## src/rtl/serdes_pkg.sv

```systemverilog
// Shared types and helpers for the frame serializer family.
// The bit selector is written to be reused by a matching deserializer.
package serdes_pkg;

  localparam int MAX_FRAME_W = 64;

  // Repeating comma-like pattern; instances slice it down to their frame width.
  localparam logic [MAX_FRAME_W-1:0] IDLE_PATTERN_DEFAULT = 64'hBCBC_BCBC_BCBC_BCBC;

  typedef enum logic [0:0] {
    ST_OFF = 1'b0,
    ST_RUN = 1'b1
  } serdes_state_e;

  // Returns the bit that goes on the wire at position idx of a frame of the given width.
  function automatic logic bit_sel(input logic [MAX_FRAME_W-1:0] frame,
                                   input logic [5:0]             idx,
                                   input bit                     msb_first,
                                   input logic [6:0]             width);
    logic [6:0] pos;
    pos = msb_first ? (width - 7'd1 - {1'b0, idx}) : {1'b0, idx};
    return frame[pos[5:0]];
  endfunction

endpackage

```

## src/rtl/frame_serializer_hs_if.sv

```systemverilog
// Frame input handshake between the frame builder and the serializer.
// A transfer happens on a rising edge where frame_valid and frame_ready are both high.
interface frame_serializer_hs_if #(
  parameter int FRAME_W = 32
) ();

  logic [FRAME_W-1:0] frame_data;
  logic               frame_valid;
  logic               frame_ready;

  modport master (
    output frame_data,
    output frame_valid,
    input  frame_ready
  );

  modport slave (
    input  frame_data,
    input  frame_valid,
    output frame_ready
  );

endinterface

```

## src/rtl/serdes_frame_hold.sv

```systemverilog
// One-entry valid/ready holding register. take_i empties it; a frame arriving on
// the same edge as a take replaces the departing one, so nothing is lost or duplicated.
module serdes_frame_hold #(
  parameter int W = 32
) (
  input  logic         clk_i,
  input  logic         rst_i,
  input  logic [W-1:0] in_data_i,
  input  logic         in_valid_i,
  output logic         in_ready_o,
  input  logic         take_i,
  output logic         valid_o,
  output logic [W-1:0] data_o
);

  logic         valid_q, valid_d;
  logic [W-1:0] data_q, data_d;
  logic         xfer;

  assign in_ready_o = !rst_i && (!valid_q || take_i);
  assign xfer       = in_valid_i && in_ready_o;

  always_comb begin
    valid_d = valid_q;
    data_d  = data_q;
    if (xfer) begin
      valid_d = 1'b1;
      data_d  = in_data_i;
    end else if (take_i) begin
      valid_d = 1'b0;
    end
  end

  always_ff @(posedge clk_i) begin
    if (rst_i) begin
      valid_q <= 1'b0;
      data_q  <= '0;
    end else begin
      valid_q <= valid_d;
      data_q  <= data_d;
    end
  end

  assign valid_o = valid_q;
  assign data_o  = data_q;

endmodule

```

## src/rtl/frame_serializer_hs.sv

```systemverilog
// Frame-to-bit serializer on the bit clock with a one-entry input buffer, idle-frame
// insertion on underrun and tx_en honoured only at frame boundaries.
module frame_serializer_hs
  import serdes_pkg::*;
#(
  parameter int                 FRAME_W      = 32,
  parameter bit                 MSB_FIRST    = 1'b1,
  parameter logic [FRAME_W-1:0] IDLE_PATTERN = IDLE_PATTERN_DEFAULT[FRAME_W-1:0],
  parameter int                 UCNT_W       = 16
) (
  input  logic                  clk1280,
  input  logic                  rst,
  frame_serializer_hs_if.slave  frm,
  input  logic                  tx_en,
  output logic                  data_tx,
  output logic                  frame_start,
  output logic                  idle_active,
  output logic [UCNT_W-1:0]     underrun_cnt,
  output serdes_state_e         dbg_state_o
);

  localparam int               CNT_W = $clog2(FRAME_W);
  localparam logic [CNT_W-1:0] LAST  = CNT_W'(FRAME_W - 1);

  serdes_state_e      state_q, state_d;
  logic [CNT_W-1:0]   cnt_q, cnt_d;
  logic [FRAME_W-1:0] shift_q, shift_d;
  logic               data_tx_q, data_tx_d;
  logic               fs_q, fs_d;
  logic               idle_q, idle_d;
  logic [UCNT_W-1:0]  ucnt_q, ucnt_d;

  logic               load;
  logic               take;
  logic               hold_valid;
  logic [FRAME_W-1:0] hold_data;
  logic [FRAME_W-1:0] src;

  serdes_frame_hold #(
    .W (FRAME_W)
  ) u_hold (
    .clk_i      (clk1280),
    .rst_i      (rst),
    .in_data_i  (frm.frame_data),
    .in_valid_i (frm.frame_valid),
    .in_ready_o (frm.frame_ready),
    .take_i     (take),
    .valid_o    (hold_valid),
    .data_o     (hold_data)
  );

  assign src = hold_valid ? hold_data : IDLE_PATTERN;

  always_comb begin
    state_d   = state_q;
    cnt_d     = cnt_q;
    shift_d   = shift_q;
    data_tx_d = data_tx_q;
    fs_d      = 1'b0;
    idle_d    = idle_q;
    ucnt_d    = ucnt_q;
    load      = 1'b0;

    case (state_q)
      ST_OFF: begin
        data_tx_d = 1'b0;
        idle_d    = 1'b0;
        cnt_d     = '0;
        if (tx_en) begin
          load    = 1'b1;
          state_d = ST_RUN;
        end
      end
      ST_RUN: begin
        if (cnt_q == LAST) begin
          if (tx_en) begin
            load = 1'b1;
          end else begin
            state_d   = ST_OFF;
            data_tx_d = 1'b0;
            idle_d    = 1'b0;
            cnt_d     = '0;
          end
        end else begin
          cnt_d = cnt_q + 1'b1;
          if (MSB_FIRST) begin
            data_tx_d = shift_q[FRAME_W-1];
            shift_d   = shift_q << 1;
          end else begin
            data_tx_d = shift_q[0];
            shift_d   = shift_q >> 1;
          end
        end
      end
      default: state_d = ST_OFF;
    endcase

    // The first bit goes straight to the output register; the rest wait in the shifter.
    if (load) begin
      cnt_d     = '0;
      data_tx_d = bit_sel(64'(src), 6'd0, MSB_FIRST, 7'(FRAME_W));
      fs_d      = 1'b1;
      idle_d    = !hold_valid;
      shift_d   = MSB_FIRST ? (src << 1) : (src >> 1);
      if (!hold_valid && (ucnt_q != {UCNT_W{1'b1}})) begin
        ucnt_d = ucnt_q + 1'b1;
      end
    end

    take = load && hold_valid;
  end

  always_ff @(posedge clk1280) begin
    if (rst) begin
      state_q   <= ST_OFF;
      cnt_q     <= '0;
      shift_q   <= '0;
      data_tx_q <= 1'b0;
      fs_q      <= 1'b0;
      idle_q    <= 1'b0;
      ucnt_q    <= '0;
    end else begin
      state_q   <= state_d;
      cnt_q     <= cnt_d;
      shift_q   <= shift_d;
      data_tx_q <= data_tx_d;
      fs_q      <= fs_d;
      idle_q    <= idle_d;
      ucnt_q    <= ucnt_d;
    end
  end

  assign data_tx      = data_tx_q;
  assign frame_start  = fs_q;
  assign idle_active  = idle_q;
  assign underrun_cnt = ucnt_q;
  assign dbg_state_o  = state_q;

endmodule

```

## src/flat_wrapper.sv

```systemverilog
// flat-port wrapper written by rule: the top's interface ports become plain ports
module frame_serializer_hs_flat import serdes_pkg::*;
#(
  parameter int                 FRAME_W      = 32,
  parameter bit                 MSB_FIRST    = 1'b1,
  parameter logic [FRAME_W-1:0] IDLE_PATTERN = IDLE_PATTERN_DEFAULT[FRAME_W-1:0],
  parameter int                 UCNT_W       = 16
)
  (clk1280, rst, tx_en, data_tx, frame_start, idle_active, underrun_cnt, dbg_state_o, frm_frame_data, frm_frame_valid, frm_frame_ready);
  frame_serializer_hs_if #(.FRAME_W(FRAME_W)) frm_i ();
  input  logic clk1280;
  input  logic rst;
  input  logic tx_en;
  output logic data_tx;
  output logic frame_start;
  output logic idle_active;
  output logic [UCNT_W-1:0] underrun_cnt;
  output serdes_state_e dbg_state_o;
  input wire logic [$bits(frm_i.frame_data)-1:0] frm_frame_data;
  input wire logic [$bits(frm_i.frame_valid)-1:0] frm_frame_valid;
  output wire logic [$bits(frm_i.frame_ready)-1:0] frm_frame_ready;
  assign frm_i.frame_data = frm_frame_data;
  assign frm_i.frame_valid = frm_frame_valid;
  assign frm_frame_ready = frm_i.frame_ready;
  frame_serializer_hs #(.FRAME_W(FRAME_W), .MSB_FIRST(MSB_FIRST), .IDLE_PATTERN(IDLE_PATTERN), .UCNT_W(UCNT_W)) u_core (.clk1280(clk1280), .rst(rst), .frm(frm_i), .tx_en(tx_en), .data_tx(data_tx), .frame_start(frame_start), .idle_active(idle_active), .underrun_cnt(underrun_cnt), .dbg_state_o(dbg_state_o));
endmodule
```

## config.mk

```make
export PLATFORM = ihp-sg13g2
export DESIGN_NAME = frame_serializer_hs_flat
export DESIGN_NICKNAME = d
export VERILOG_FILES = /design/src/rtl/serdes_pkg.sv /design/src/rtl/frame_serializer_hs_if.sv /design/src/rtl/serdes_frame_hold.sv /design/src/rtl/frame_serializer_hs.sv /design/src/flat_wrapper.sv
export SDC_FILE = /design/constraint.sdc
export NUM_CORES = 1
export LEC_CHECK = 0
export BUFFER_PORTS_ARGS = -buffer_cell sg13g2_buf_2
export CAP_MARGIN = 20
export CORE_MARGIN = 24
export CORE_UTILIZATION = 52
export DETAILED_ROUTE_END_ITERATION = 8
export GPL_TIMING_DRIVEN = 1
export PLACE_DENSITY_LB_ADDON = 0.12
export SLEW_MARGIN = 20
export SYNTH_ARGS = -nofsm -noshare
export SYNTH_HDL_FRONTEND = slang
export SYNTH_SLANG_ARGS = --single-unit
```

## constraint.sdc

```tcl
create_clock -name clk1280 -period 1.29 [get_ports clk1280]
set_input_delay 0.258 -clock clk1280 [delete_from_list [all_inputs] [get_ports clk1280]]
set_output_delay 0.258 -clock clk1280 [all_outputs]
set_load 0.005 [all_outputs]
```

### Word-level counts from Yosys, hierarchy flattened

Cells that the tools add are included.

| storage, ports and cells | value |
|---|---|
| logic and storage cells | 54 |
| bits in writable memories | 0 |
| memories kept | 0 |
| register bits after elaboration | 89 |
| output and inout port bits | 21 |
| latch bits | 0 |
| memory bits (read-only) | 0 |

| operators by class | value |
|---|---|
| order comparisons | 0 |
| multiplexer cells | 22 |
| div/mod/pow operators | 0 |
| shifts and indexed selects | 0 |
| bitwise operators | 1 |
| eq/ne operators | 7 |
| reductions and logical operators | 13 |
| multipliers | 0 |
| add/subtract/negate cells | 2 |

Operator list:

| kind | count |
|---|---|
| two-way mux 32 bit | 4 |
| adder 16 x 1 -> 16 bit, second input constant | 1 |
| != test 16 bit, second input constant | 1 |
| two-way mux 1 bit | 11 |
| two-way mux 5 bit | 2 |
| one-hot mux 5 bit (2 select lines) | 1 |
| != test 3 bit, second input constant | 3 |
| one-hot mux 1 bit (2 select lines) | 4 |
| AND reduction 2 bit | 3 |
| adder 5 x 1 -> 5 bit, second input constant | 1 |
| equality test 5 bit, second input constant | 1 |
| logical AND 1 bit | 4 |
| != test 4 bit, second input constant | 1 |
| nonzero test 2 bit | 2 |
| logical NOT 1 bit | 2 |
| != test 2 x 1 -> 1 bit, second input constant | 1 |
| OR reduction 2 bit | 1 |
| logical OR 1 bit | 1 |
| NOT 1 bit | 1 |

### Longest topological paths before layout

Gate-level depths: netlist (run 1).

| depth | value |
|---|---|
| depth after elaboration | 8 |
| gate-level depth with buffers | 8 |

### Cells and area by module

From an unflattened synthesis (run 1), not the netlist that was laid out.

| unflattened totals | value |
|---|---|
| cell total of the unflattened synthesis | 459 |
| area total of the unflattened synthesis | 8117.6 um2 |

By module, submodules not included:

| module | area an instance (um2) | cells each | times used | sequential area each (um2) |
|---|---|---|---|---|
| frame_serializer_hs | 5067.6 | 313 | 1 | 2743.4 |
| serdes_frame_hold | 3050.0 | 146 | 1 | 1616.6 |

### Worst setup path before layout (run 1)

OpenSTA, ideal clock, no wires.

| path | value |
|---|---|
| kind | register -> register |
| start point | reg u_core.cnt_q[1] |
| end point | reg u_core.u_hold.data_q[0], in the netlist u_core.u_hold.data_o[0] |
| arrival time | 1.157 ns |
| buffers on the path | 3 |
| stages on the path, launching flop included | 9 |
| setup slack | 0.011 ns |
| setup time | 0.122 ns |
| data required time | 1.168 ns |
| cells stage by stage | dfrbpq_1 and4_1 buf_8 a21o_1 buf_8 nand2_2 a21oi_2 buf_8 mux2_1 |

| between the ends | value |
|---|---|
| longest elaborated chain between the ends | 7 |

Ends and longest elaborated chain:

| element | RTL line | source |
|---|---|---|
| from (decl) | frame_serializer_hs.sv:26 | `logic [CNT_W-1:0] cnt_q, cnt_d;` |
| from (signal assigned) | frame_serializer_hs.sv:124 | `cnt_q <= cnt_d;` |
| equality test 5 bit | frame_serializer_hs.sv:75 | `if (cnt_q == LAST) begin` |
| two-way mux 1 bit | frame_serializer_hs.sv:75 |  |
| one-hot mux 1 bit (2 select lines) | frame_serializer_hs.sv:64 | `case (state_q)` |
| logical AND 1 bit | frame_serializer_hs.sv:110 | `take = load && hold_valid;` |
| logical OR 1 bit | serdes_frame_hold.sv:20 | `assign in_ready_o = !rst_i && (!valid_q \|\| take_i);` |
| logical AND 1 bit | serdes_frame_hold.sv:20 |  |
| logical AND 1 bit | serdes_frame_hold.sv:21 | `assign xfer = in_valid_i && in_ready_o;` |
| to (signal assigned) | serdes_frame_hold.sv:40 | `data_q <= data_d;` |
| to (decl) | serdes_frame_hold.sv:17 | `logic [W-1:0] data_q, data_d;` |

Every way passes these cells.
A chain may end at the register's enable or synchronous reset.

### Worst setup path after layout (run 1)

| path | value |
|---|---|
| start point | reg u_core.cnt_q[3] |
| end point | reg u_core.u_hold.data_q[21], in the netlist u_core.u_hold.data_o[21] |

The elaborated chain is that of the path after synthesis.

==> results of run 1 <==
layout by cell type (no fill, tap or decap), types with 4 or more instances in the layout:
cell type,count
xnor2_1,4
nand2_1,20
and3_1,4
nor3_1,42
mux2_1,38
tiehi,89
dfrbpq_1,87
and4_1,8
inv_1,14
nand3_1,23
buf_1,70
buf_2,64
nand4_1,4
buf_8,22
a21oi_1,52
nor2b_1,38
nor2_1,66
power groups by stage:
stage          clock network [mW]  registers (mW)  logic, mW
3_3_place_gp                    0            3.99      0.425
6_report                     1.65            3.95      0.461
4_1_cts                      1.68            3.95      0.442
2_1_floorplan                   0            3.98      0.305
3_5_place_dp                    0            3.99      0.438
5_1_grt                      1.80            3.96      0.519
cell families after synthesis:
logic type	share of synthesized area, %
XOR/XNOR	1.09
AND/OR/NAND/NOR	23.1
buffers and inverters	5.25
other	0.0905
AO/OA/AOI/OAI	7.51
flip-flops	54.4
multiplexers	8.60
critical path: cells and delay by family (launching register included):
family	cells	cell delay, ns
buffers and inverters	4	0.38
AO/OA/AOI/OAI	2	0.27
AND/OR/NAND/NOR	2	0.25
flip-flops	1	0.19
multiplexers	1	0.16
per-layer routing:
layer / part of all wire (%) / global-route usage (%) / up-vias
Metal1: - / - / 1961
Metal4: 1.9 / 0 / 2
Metal2: 56 / 17.8 / 1523
Metal3: 42 / 10.1 / 69
Metal5: 0.10 / 0 / -
state kept, by name (all words and copies together) (netlist names):
name	count
u_core.frame_start	1
u_core.data_tx	1
u_core.cnt_q	5
u_core.dbg_state_o	1
u_core.u_hold.data_o	32
u_core.idle_active	1
u_core.u_hold.valid_o	1
u_core.shift_q	31
u_core.underrun_cnt	16
area by class of cell:
cell class              count  area share [%]
repair buffers            142            12.6
clock buffers              17            3.93
clock inverters             7           0.382
multi-input cells         320            32.5
inverters                   7           0.382
tie cells                  89            6.47
flip-flops and latches     89            43.7
worst paths after layout:
| check | startpoint | to | slack, ns | cells after the start |
|---|---|---|---|---|
| worst max register to register | u_core.cnt_q[3] | u_core.u_hold.data_o[21] | -0.08 | 9 |
| worst max-delay path | u_core.cnt_q[3] | u_core.u_hold.data_o[21] | -0.08 | 9 |
| worst min register to register | u_core.shift_q[20] | u_core.shift_q[21] | 0.30 | 2 |
| worst min-delay path | frm_frame_data[1] | u_core.u_hold.data_o[1] | 0.11 | 2 |
stage by stage:
step	setup TNS (ns)	util [%]	area [µm²]
final	-1.89	66.6	9980
after global routing	-3.97	66.6	9980
after CTS	-0.0401	65.5	9820
after detailed placement	0	62.5	9360
after global placement	0	62.5	9360
after floorplan	0	-	8650
timing repair:
| item | in CTS | in global routing |
|---|---|---|
| cloned | 0 | 0 |
| hold endpoints to repair | 0 | 0 |
| setup endpoints to repair | 1 | 52 |
| setup buffers | 4 | 16 |
| gates resized for setup | 3 | 9 |
| pin swaps | 2 | 5 |
| hold buffers | 0 | 0 |
==> impl_metrics.toml, run 1 <==
[die]
start_util_pct = 53.5
io_pins = 57
num_rows = 32
core-area_um2 = 15000
dieWidth_um = 172
dieHeight_um = 172
n_tap_cell = 0
dieArea_um2 = 29600

[clocking]
tritoncts = "done"
cts_made_buffers = 17
clk_pin_slew_ns = 0.04
root_buffer = "buf_4"
insertion_delay_ns = 0.34
cts.sink_count = 89
htree_levels = 4
clk_path_buf_depth = 2

[synthesis]
synth_top_area_share_pct = 54.4
netlist_instances = 455
seq_area_frac_synth_pct = 54.4
yosysTopAreaCell = "dfrbpq_1"
synthDistinctLibCells = 27
synth_ff_type = "dfrbpq_1"
avgSynthCellArea_um2 = 17.6
post-synth-top-count-cell = "dfrbpq_1"
netlist_area_um2 = 8020
ys_ff_latch = 89
synth_common_cells = "dfrbpq_1 (89), nor2_1 (66), a21oi_1 (53)"
yosysWarnings = 1
synth_area_leaders = "dfrbpq_1 (54%), mux2_1 (8.6%), a21oi_1 (6.0%)"

[critical_path]
critical_path.max_fanout = 8
startpoint_type = "register"
required_ns = 1.50
crit_path_frequent_cell = "buf_8"
cp_cell_sequence = "and4_1 -> a21o_1 -> nand2_2 -> buf_1 -> buf_8 -> a21oi_2 -> buf_8 -> buf_8 -> mux2_1"
path_class = "reg -> reg"
worst_ep_arrival_time_ns = 1.58
crit_slowest_cell = "dfrbpq_2"
critPathMaxStageDelay_ns = 0.19
endpoint_kind = "register"

[routing]
firstDrtPassIters = 4
wl_per_cell_um = 21.3
wl_metal4_um = 275
drt_iter0_markers = 183
vias = 3555
via_per_inst = 5.30
drc = 0
wl_metal3_um = 5950
ant_nets = 0
wirelength_um = 14300
drt-metal2-wl_um = 8050

[layout]
seq_area_um2 = 4360
layout.cells.non_filler = 671
num-nets-final = 702
areaGrowthSynthToFinish_pct = 24.5
multiInputGateArea_um2 = 3240
fillers = 764
n_antenna_cell = 0
layout-drive-gt1-share_pct = 14.5

[timing]
rsz0062_at_grt = "true"
period_share_pct = 106
worstMarginPinSlew_ns = 0.235
hold_slack_ns = 0.109
fin_skew_ns = 0.00615
setup_viol = 32
worst_slack_ns = -0.0790
drv_fanout = 1
slew_viol_final = 0
max_clock_freq_ghz = 0.730
fin_crit_ns = 1.37
slew-limit-headroom_pct = 90.6
hold_violations = 0

[power_and_ir_drop]
p_sw_mw = 0.979
power.clock.fraction_pct = 27.2
total_power_mw = 6.06
p_seq_share_pct = 65.2
peakVddDrop_uv = 5060
p_sw_share_pct = 16.2
p_int_mw = 5.08
power_leakage_nw = 362
p_per_area_nw_per_um2 = 607
power_frac_comb_pct = 7.6

[grt]
antenna_found_initial = 0
overflow = 0
grt_max_degree = 17
grt_pass1_wl_um = 22900
grt_pass1_vias = 3633
gr-usage-all-layers_pct = 6.76

[placement]
place_inst = 628
dp_hpwl_um = 10800
place_congestion = 0.485
io_buffer_count = 56
dp_slack_ns = 0.0221

[min_path]
hold_path_class = "in -> reg"

[outcome]
violations = "fanout limit, setup timing"
outcome = "complete, but fails checks"

[job]
drv_cap = 0
No activity file was read; power rests on OpenSTA's default activity.
==> inputs of run 2 (changes only) <==
--- a/config.mk
+++ b/config.mk
@@ -15,4 +15,5 @@
 export SLEW_MARGIN = 20
 export SYNTH_ARGS = -nofsm -noshare
 export SYNTH_HDL_FRONTEND = slang
+export SYNTH_HIERARCHICAL = 1
 export SYNTH_SLANG_ARGS = --single-unit
==> impl_metrics.toml, run 2 <==
[outcome]
outcome = "complete, but fails checks"
violations = "fanout limit, setup timing"

[critical_path]
path_class = "reg -> out"
r2r_cells = 9
endpoint_kind = "primary output"
timing.rr.end = "u_core/underrun_cnt[12]"
startpoint_type = "register"
regToRegStartpoint = "u_core/cnt_q[3]"
worst_ep_arrival_time_ns = 1.12
rrSetupSlack_ns = -0.08
critical_path.max_fanout = 2
required_ns = 1.03

[layout]
num-nets-final = 708
layout-drive-gt1-share_pct = 19.0
areaGrowthSynthToFinish_pct = 28.4
layout.cells.non_filler = 685
n_antenna_cell = 0
final_cell_mix = "tiehi (89), dfrbpq_1 (86), nor2_1 (82), nor2b_1 (71), buf_2 (67)"
largest_register_ffs = 32
layout_commonest_cell = "tiehi"

[power_and_ir_drop]
power_frac_comb_pct = 9.1
p_per_area_nw_per_um2 = 601
p_sw_share_pct = 16.5
peakVddDrop_uv = 14500
p_int_mw = 5.23
p_sw_mw = 1.03
power_leakage_nw = 351
p_seq_share_pct = 63.2
power.clock.fraction_pct = 27.7

[timing]
fin_skew_ns = 0.00430
max_clock_freq_ghz = 0.727
worst_slack_ns = -0.0852
slew_viol_final = 0
rsz0062_at_grt = "true"
setup_viol = 6
worstMarginPinSlew_ns = 0.199
period_share_pct = 107
fin_crit_ns = 1.38
drv_fanout = 1
hold_violations = 0
tns_ns = -0.313
slew-limit-headroom_pct = 92.1

[routing]
drt_iter0_markers = 137
ant_nets = 0
drt-metal2-wl_um = 8410
wirelength_um = 14700
wl_per_cell_um = 21.4
wl_metal3_um = 5960
top_layer = "Metal4"
via_per_inst = 5.20
wl_metal4_um = 282
firstDrtPassIters = 4
drc = 0
vias = 3562

[clocking]
cts_made_buffers = 17
cts.sink_count = 89
clk_pin_slew_ns = 0.04
root_buffer = "buf_4"
insertion_delay_ns = 0.34
clk_path_buf_depth = 2
tritoncts = "done"
htree_levels = 4
holdBufCountCts = 0

[die]
dieArea_um2 = 29900
io_pins = 57
core-area_um2 = 15100
n_tap_cell = 0
start_util_pct = 53.8
num_rows = 32
dieHeight_um = 173
dieWidth_um = 173

[grt]
gr-usage-all-layers_pct = 6.54
antenna_found_initial = 0
grt_pass1_wl_um = 23100
grt_pass1_vias = 3659
overflow = 0
grt_max_degree = 17

[synthesis]
seq_area_frac_synth_pct = 53.7
yosysWarnings = 5
synth_area_leaders = "dfrbpq_1 (54%), mux2_1 (8.0%), nor2b_1 (8.0%)"
ys_ff_latch = 89
netlist_instances = 459
synthDistinctLibCells = 30
netlist_area_um2 = 8120
synth_top_area_share_pct = 53.7
post-synth-top-count-cell = "dfrbpq_1"
synth_ff_type = "dfrbpq_1"
avgSynthCellArea_um2 = 17.7
yosysTopAreaCell = "dfrbpq_1"
synth_common_cells = "dfrbpq_1 (89), nor2_1 (86), nor2b_1 (72)"

[placement]
dp_hpwl_um = 11100
io_buffer_count = 56
place_inst = 640
place_congestion = 0.477

[min_path]
hold_path_class = "in -> reg"
hold_depth = 3
whs_endpoint = "u_core/u_hold/valid_o"
hp-start = "frm_frame_valid"

[job]
drv_cap = 0
-- run 2: cell types whose count changed after synthesis, moves of 5 or more --
cell      change
a21oi_1      -24
a221oi_1     +10
buf_1         -6
buf_8         -5
nand2_1      -10
nand3_1      -16
nor2_1       +20
nor2b_1      +34
nor3_1        -5
-- run 2: timing repair --
item | CTS | global route
pin swaps | 3 | 12
resized for setup | 4 | 55
endpoints found under the hold margin | 0 | 0
endpoints found under the setup margin | 2 | 49
setup buffers | 3 | 10
-- run 2: stage by stage --
stage                     utilization, %  hold WS (ns)  setup WS [ns]  power (mW)  cell area [µm²]
after global routing                69.0        0.0877         -0.180        6.48            10400
after floorplan                        -         0.259        -0.0491        4.35             8810
final                               69.0         0.109        -0.0852        6.26            10400
after detailed placement            62.7         0.296        0.00874        4.48             9470
after CTS                           66.2        0.0907         -0.113        6.22             9990
after global placement              62.7         0.286         0.0663        4.46             9470
-- run 2: kinds of logic (layout without fill, tap and decap cells) --
logic type | count (synthesis) | count (layout) | share of synthesized area (%)
compound gates | 49 | 49 | 6.50
xor+xnor | 6 | 6 | 1.07
buf+inv | 42 | 181 | 5.23
flops | 89 | 89 | 53.7
mux | 38 | 38 | 8.54
other cells | 2 | 89 | 0.179
simple gates | 233 | 233 | 24.8
-- run 2: worst max path at each step --
| stage | from | to | slack (ns) |
|---|---|---|---|
| floorplan | u_core/cnt_q[0] | u_core/u_hold/data_o[0] | -0.05 |
| global placement | u_core/cnt_q[3] | u_core/underrun_cnt[12] | 0.07 |
| detailed placement | u_core/cnt_q[2] | u_core/shift_q[5] | 0.009 |
| CTS | u_core/cnt_q[1] | frm_frame_ready | -0.11 |
| global route | u_core/cnt_q[2] | frm_frame_ready | -0.18 |
| finish | u_core/cnt_q[3] | frm_frame_ready | -0.09 |
-- run 2: per-layer routing --
layer	vias to the layer above	global-route usage, %
Metal3	53	9.99
Metal2	1545	16.9
Metal1	1964	-
Metal4	0	0
Metal5	-	0
-- run 2: power groups by stage --
stage          sequential [mW]  combinational, mW  clock, mW
6_report                  3.96              0.568       1.74
2_1_floorplan             3.98              0.367          0
3_3_place_gp              3.99              0.465          0
4_1_cts                   3.96              0.485       1.77
5_1_grt                   3.97              0.628       1.89
3_5_place_dp              4.00              0.478          0
-- run 2: final cells by class --
class                           count  area (µm²)
Clock buffer                       25         450
Fill cell                         736        4670
Timing Repair Buffer              139        1410
Sequential cell                    89        4370
Clock inverter                      7        38.1
Inverter                           10        54.4
Tie cell                           89         646
Multi-Input combinational cell    326        3450
-- run 2: critical path, stage by stage (launching register included) --
cell and delay [ns]:
dfrbpq_2 0.18, and4_1 0.17, a21oi_2 0.08, nor2_2 0.06
nand2b_2 0.09, nor2b_2 0.11, buf_2 0.09
==> inputs of run 3 (changes only) <==
--- a/config.mk
+++ b/config.mk
@@ -5,10 +5,11 @@
 export SDC_FILE = /design/constraint.sdc
 export NUM_CORES = 1
 export LEC_CHECK = 0
+export ABC_AREA = 1
 export BUFFER_PORTS_ARGS = -buffer_cell sg13g2_buf_2
 export CAP_MARGIN = 20
 export CORE_MARGIN = 24
-export CORE_UTILIZATION = 52
+export CORE_UTILIZATION = 53
 export DETAILED_ROUTE_END_ITERATION = 8
 export GPL_TIMING_DRIVEN = 1
 export PLACE_DENSITY_LB_ADDON = 0.12
==> impl_metrics.toml, run 3 <==
[clocking]
holdBufCountCts = 0
root_buffer = "buf_4"
cts_made_buffers = 17
htree_levels = 4
tritoncts = "done"
clk_pin_slew_ns = 0.04
cts.sink_count = 89
clk_path_buf_depth = 2
insertion_delay_ns = 0.33

[grt]
grt_max_degree = 17
grt_pass1_wl_um = 25500
gr-usage-all-layers_pct = 7.00
antenna_found_initial = 0
grtUsagemetal4_pct = 0
top_usage_layer = "Metal2"
use_metal3_pct = 11.4
overflow = 0
grt_pass1_vias = 4299
use_metal2_pct = 17.2

[job]
drv_cap = 0

[timing]
slew-limit-headroom_pct = 88.8
fin_skew_ns = 0.00343
max_clock_freq_ghz = 0.705
worstMarginPinSlew_ns = 0.280
hold_slack_ns = 0.0950
slew_viol_final = 0
worst_slack_ns = -0.128
period_share_pct = 110
drv_fanout = 1
setup_viol = 20
fin_crit_ns = 1.42
hold_violations = 0
rsz0062_at_grt = "true"

[power_and_ir_drop]
p_per_area_nw_per_um2 = 556
peakVddDrop_uv = 8290
power_leakage_nw = 334

[critical_path]
regToRegStartpoint = "u_core/underrun_cnt[1]"
timing.rr.end = "u_core/underrun_cnt[1]"
critical_path.max_fanout = 2
endpoint_kind = "primary output"
path_class = "reg -> out"
startpoint_type = "register"
required_ns = 1.03
worst_ep_arrival_time_ns = 1.16
r2r_cells = 12
rrSetupSlack_ns = -0.05

[min_path]
hold_depth = 3
hp-start = "frm_frame_data[25]"
hold_path_class = "in -> reg"
whs_endpoint = "u_core/u_hold/data_o[25]"

[synthesis]
avgSynthCellArea_um2 = 16.2
yosysTopAreaCell = "dfrbpq_1"
synth_ff_type = "dfrbpq_1"
synth_top_area_share_pct = 51.4
synth_common_cells = "dfrbpq_1 (89), nand2_2 (66), nor2b_1 (41)"
yosysWarnings = 5
ys_ff_latch = 89
synth_comb_area_leader = "simple AND/OR/NAND/NOR gates"
synthDistinctLibCells = 29
synth_compound_area_share_pct = 9.39
post-synth-top-count-cell = "dfrbpq_1"
yosys.area_share.simple_pct = 29.8
synth_xor_area_share_pct = 1.20
seq_area_frac_synth_pct = 51.4
netlist_instances = 524
synth_area_leaders = "dfrbpq_1 (51%), nand2_2 (8.5%), nand4_1 (4.5%)"
netlist_area_um2 = 8480
synth_mux_area_share_pct = 0

[die]
dieHeight_um = 174
dieArea_um2 = 30400
start_util_pct = 55.5
n_tap_cell = 0
io_pins = 57
dieWidth_um = 174
core-area_um2 = 15300
num_rows = 32

[layout]
layout_commonest_cell = "tiehi"
areaGrowthSynthToFinish_pct = 31.2
num-nets-final = 802
n_antenna_cell = 0
layout-drive-gt1-share_pct = 29.3
final_cell_mix = "tiehi (89), dfrbpq_1 (84), nand2_2 (81), buf_2 (72), buf_1 (72)"
postLayoutCoreUtil_pct = 72.8
largest_register_ffs = 32

[routing]
vias = 3971
drt_iter0_markers = 168
ant_nets = 0
wirelength_um = 15600
drc = 0
wl_per_cell_um = 20.2
firstDrtPassIters = 4
via_per_inst = 5.15

[placement]
io_buffer_count = 56
place_congestion = 0.504
dp_hpwl_um = 11700

[outcome]
violations = "fanout limit, setup timing"
outcome = "complete, but fails checks"
## run 3: how the worst max path moves through the flow
stage,start,to,slack [ns],cells past startpoint
final,u_core/cnt_q[2],frm_frame_ready,-0.13,9
after global routing,u_core/cnt_q[2],frm_frame_ready,-0.24,9
after CTS,u_core/cnt_q[0],frm_frame_ready,-0.16,9
after detailed placement,u_core/underrun_cnt[1],u_core/underrun_cnt[0],-0.06,11
after global placement,u_core/cnt_q[1],u_core/shift_q[16],-0.01,11
after floorplan,u_core/cnt_q[1],u_core/u_hold/data_o[0],-0.1,14
## run 3: layout make-up
type / count / area [µm²]
Tie cell: 89 / 646
Inverter: 39 / 238
Clock buffer: 17 / 392
Multi-Input combinational cell: 358 / 3530
Clock inverter: 7 / 38.1
Sequential cell: 89 / 4370
Timing Repair Buffer: 172 / 1910
Fill cell: 706 / 4150
## run 3: cell families after synthesis
logic type | count (synthesis)
compound gates | 82
xor+xnor | 7
buf+inv | 75
flops | 89
other cells | 2
simple gates | 269
## run 3: per-layer routing
layer	wire, µm	share of wire [%]	up-vias
Metal5	0	0	-
Metal4	121	0.78	0
Metal3	6900	44	45
Metal2	8560	55	1711
Metal1	-	-	2215
## run 3: worst max-delay path, stage by stage, from the launching register on
cell and delay [ns]:
dfrbpq_1 0.19, nand3_1 0.11, nor2_2 0.08, nand2_2 0.05
nand2_2 0.04, nand2_2 0.07, nor2_2 0.09, inv_4 0.04
a21oi_2 0.06, buf_2 0.09
## run 3: per-stage QoR
stage | total power [mW] | instances | area [µm²] | setup slack, ns | TNS, ns
after floorplan | 4.32 | 611 | 9140 | -0.0966 | -2.94
after global placement | 4.47 | 722 | 9990 | -0.0121 | -0.0288
after detailed placement | 4.48 | 722 | 9990 | -0.0584 | -0.768
after CTS | 6.16 | 764 | 10700 | -0.163 | -1.27
after global routing | 6.41 | 771 | 11100 | -0.242 | -8.10
final | 6.19 | 771 | 11100 | -0.128 | -0.466
## run 3: report_power, final
group | internal [mW] | switching, mW
clock network | 0.951 | 0.689
logic | 0.286 | 0.307
registers | 3.91 | 0.0482
## run 3: timing repair
action,CTS,global route
setup endpoints to repair,59,83
pin swaps,12,20
setup buffers,22,11
resized for setup,25,49
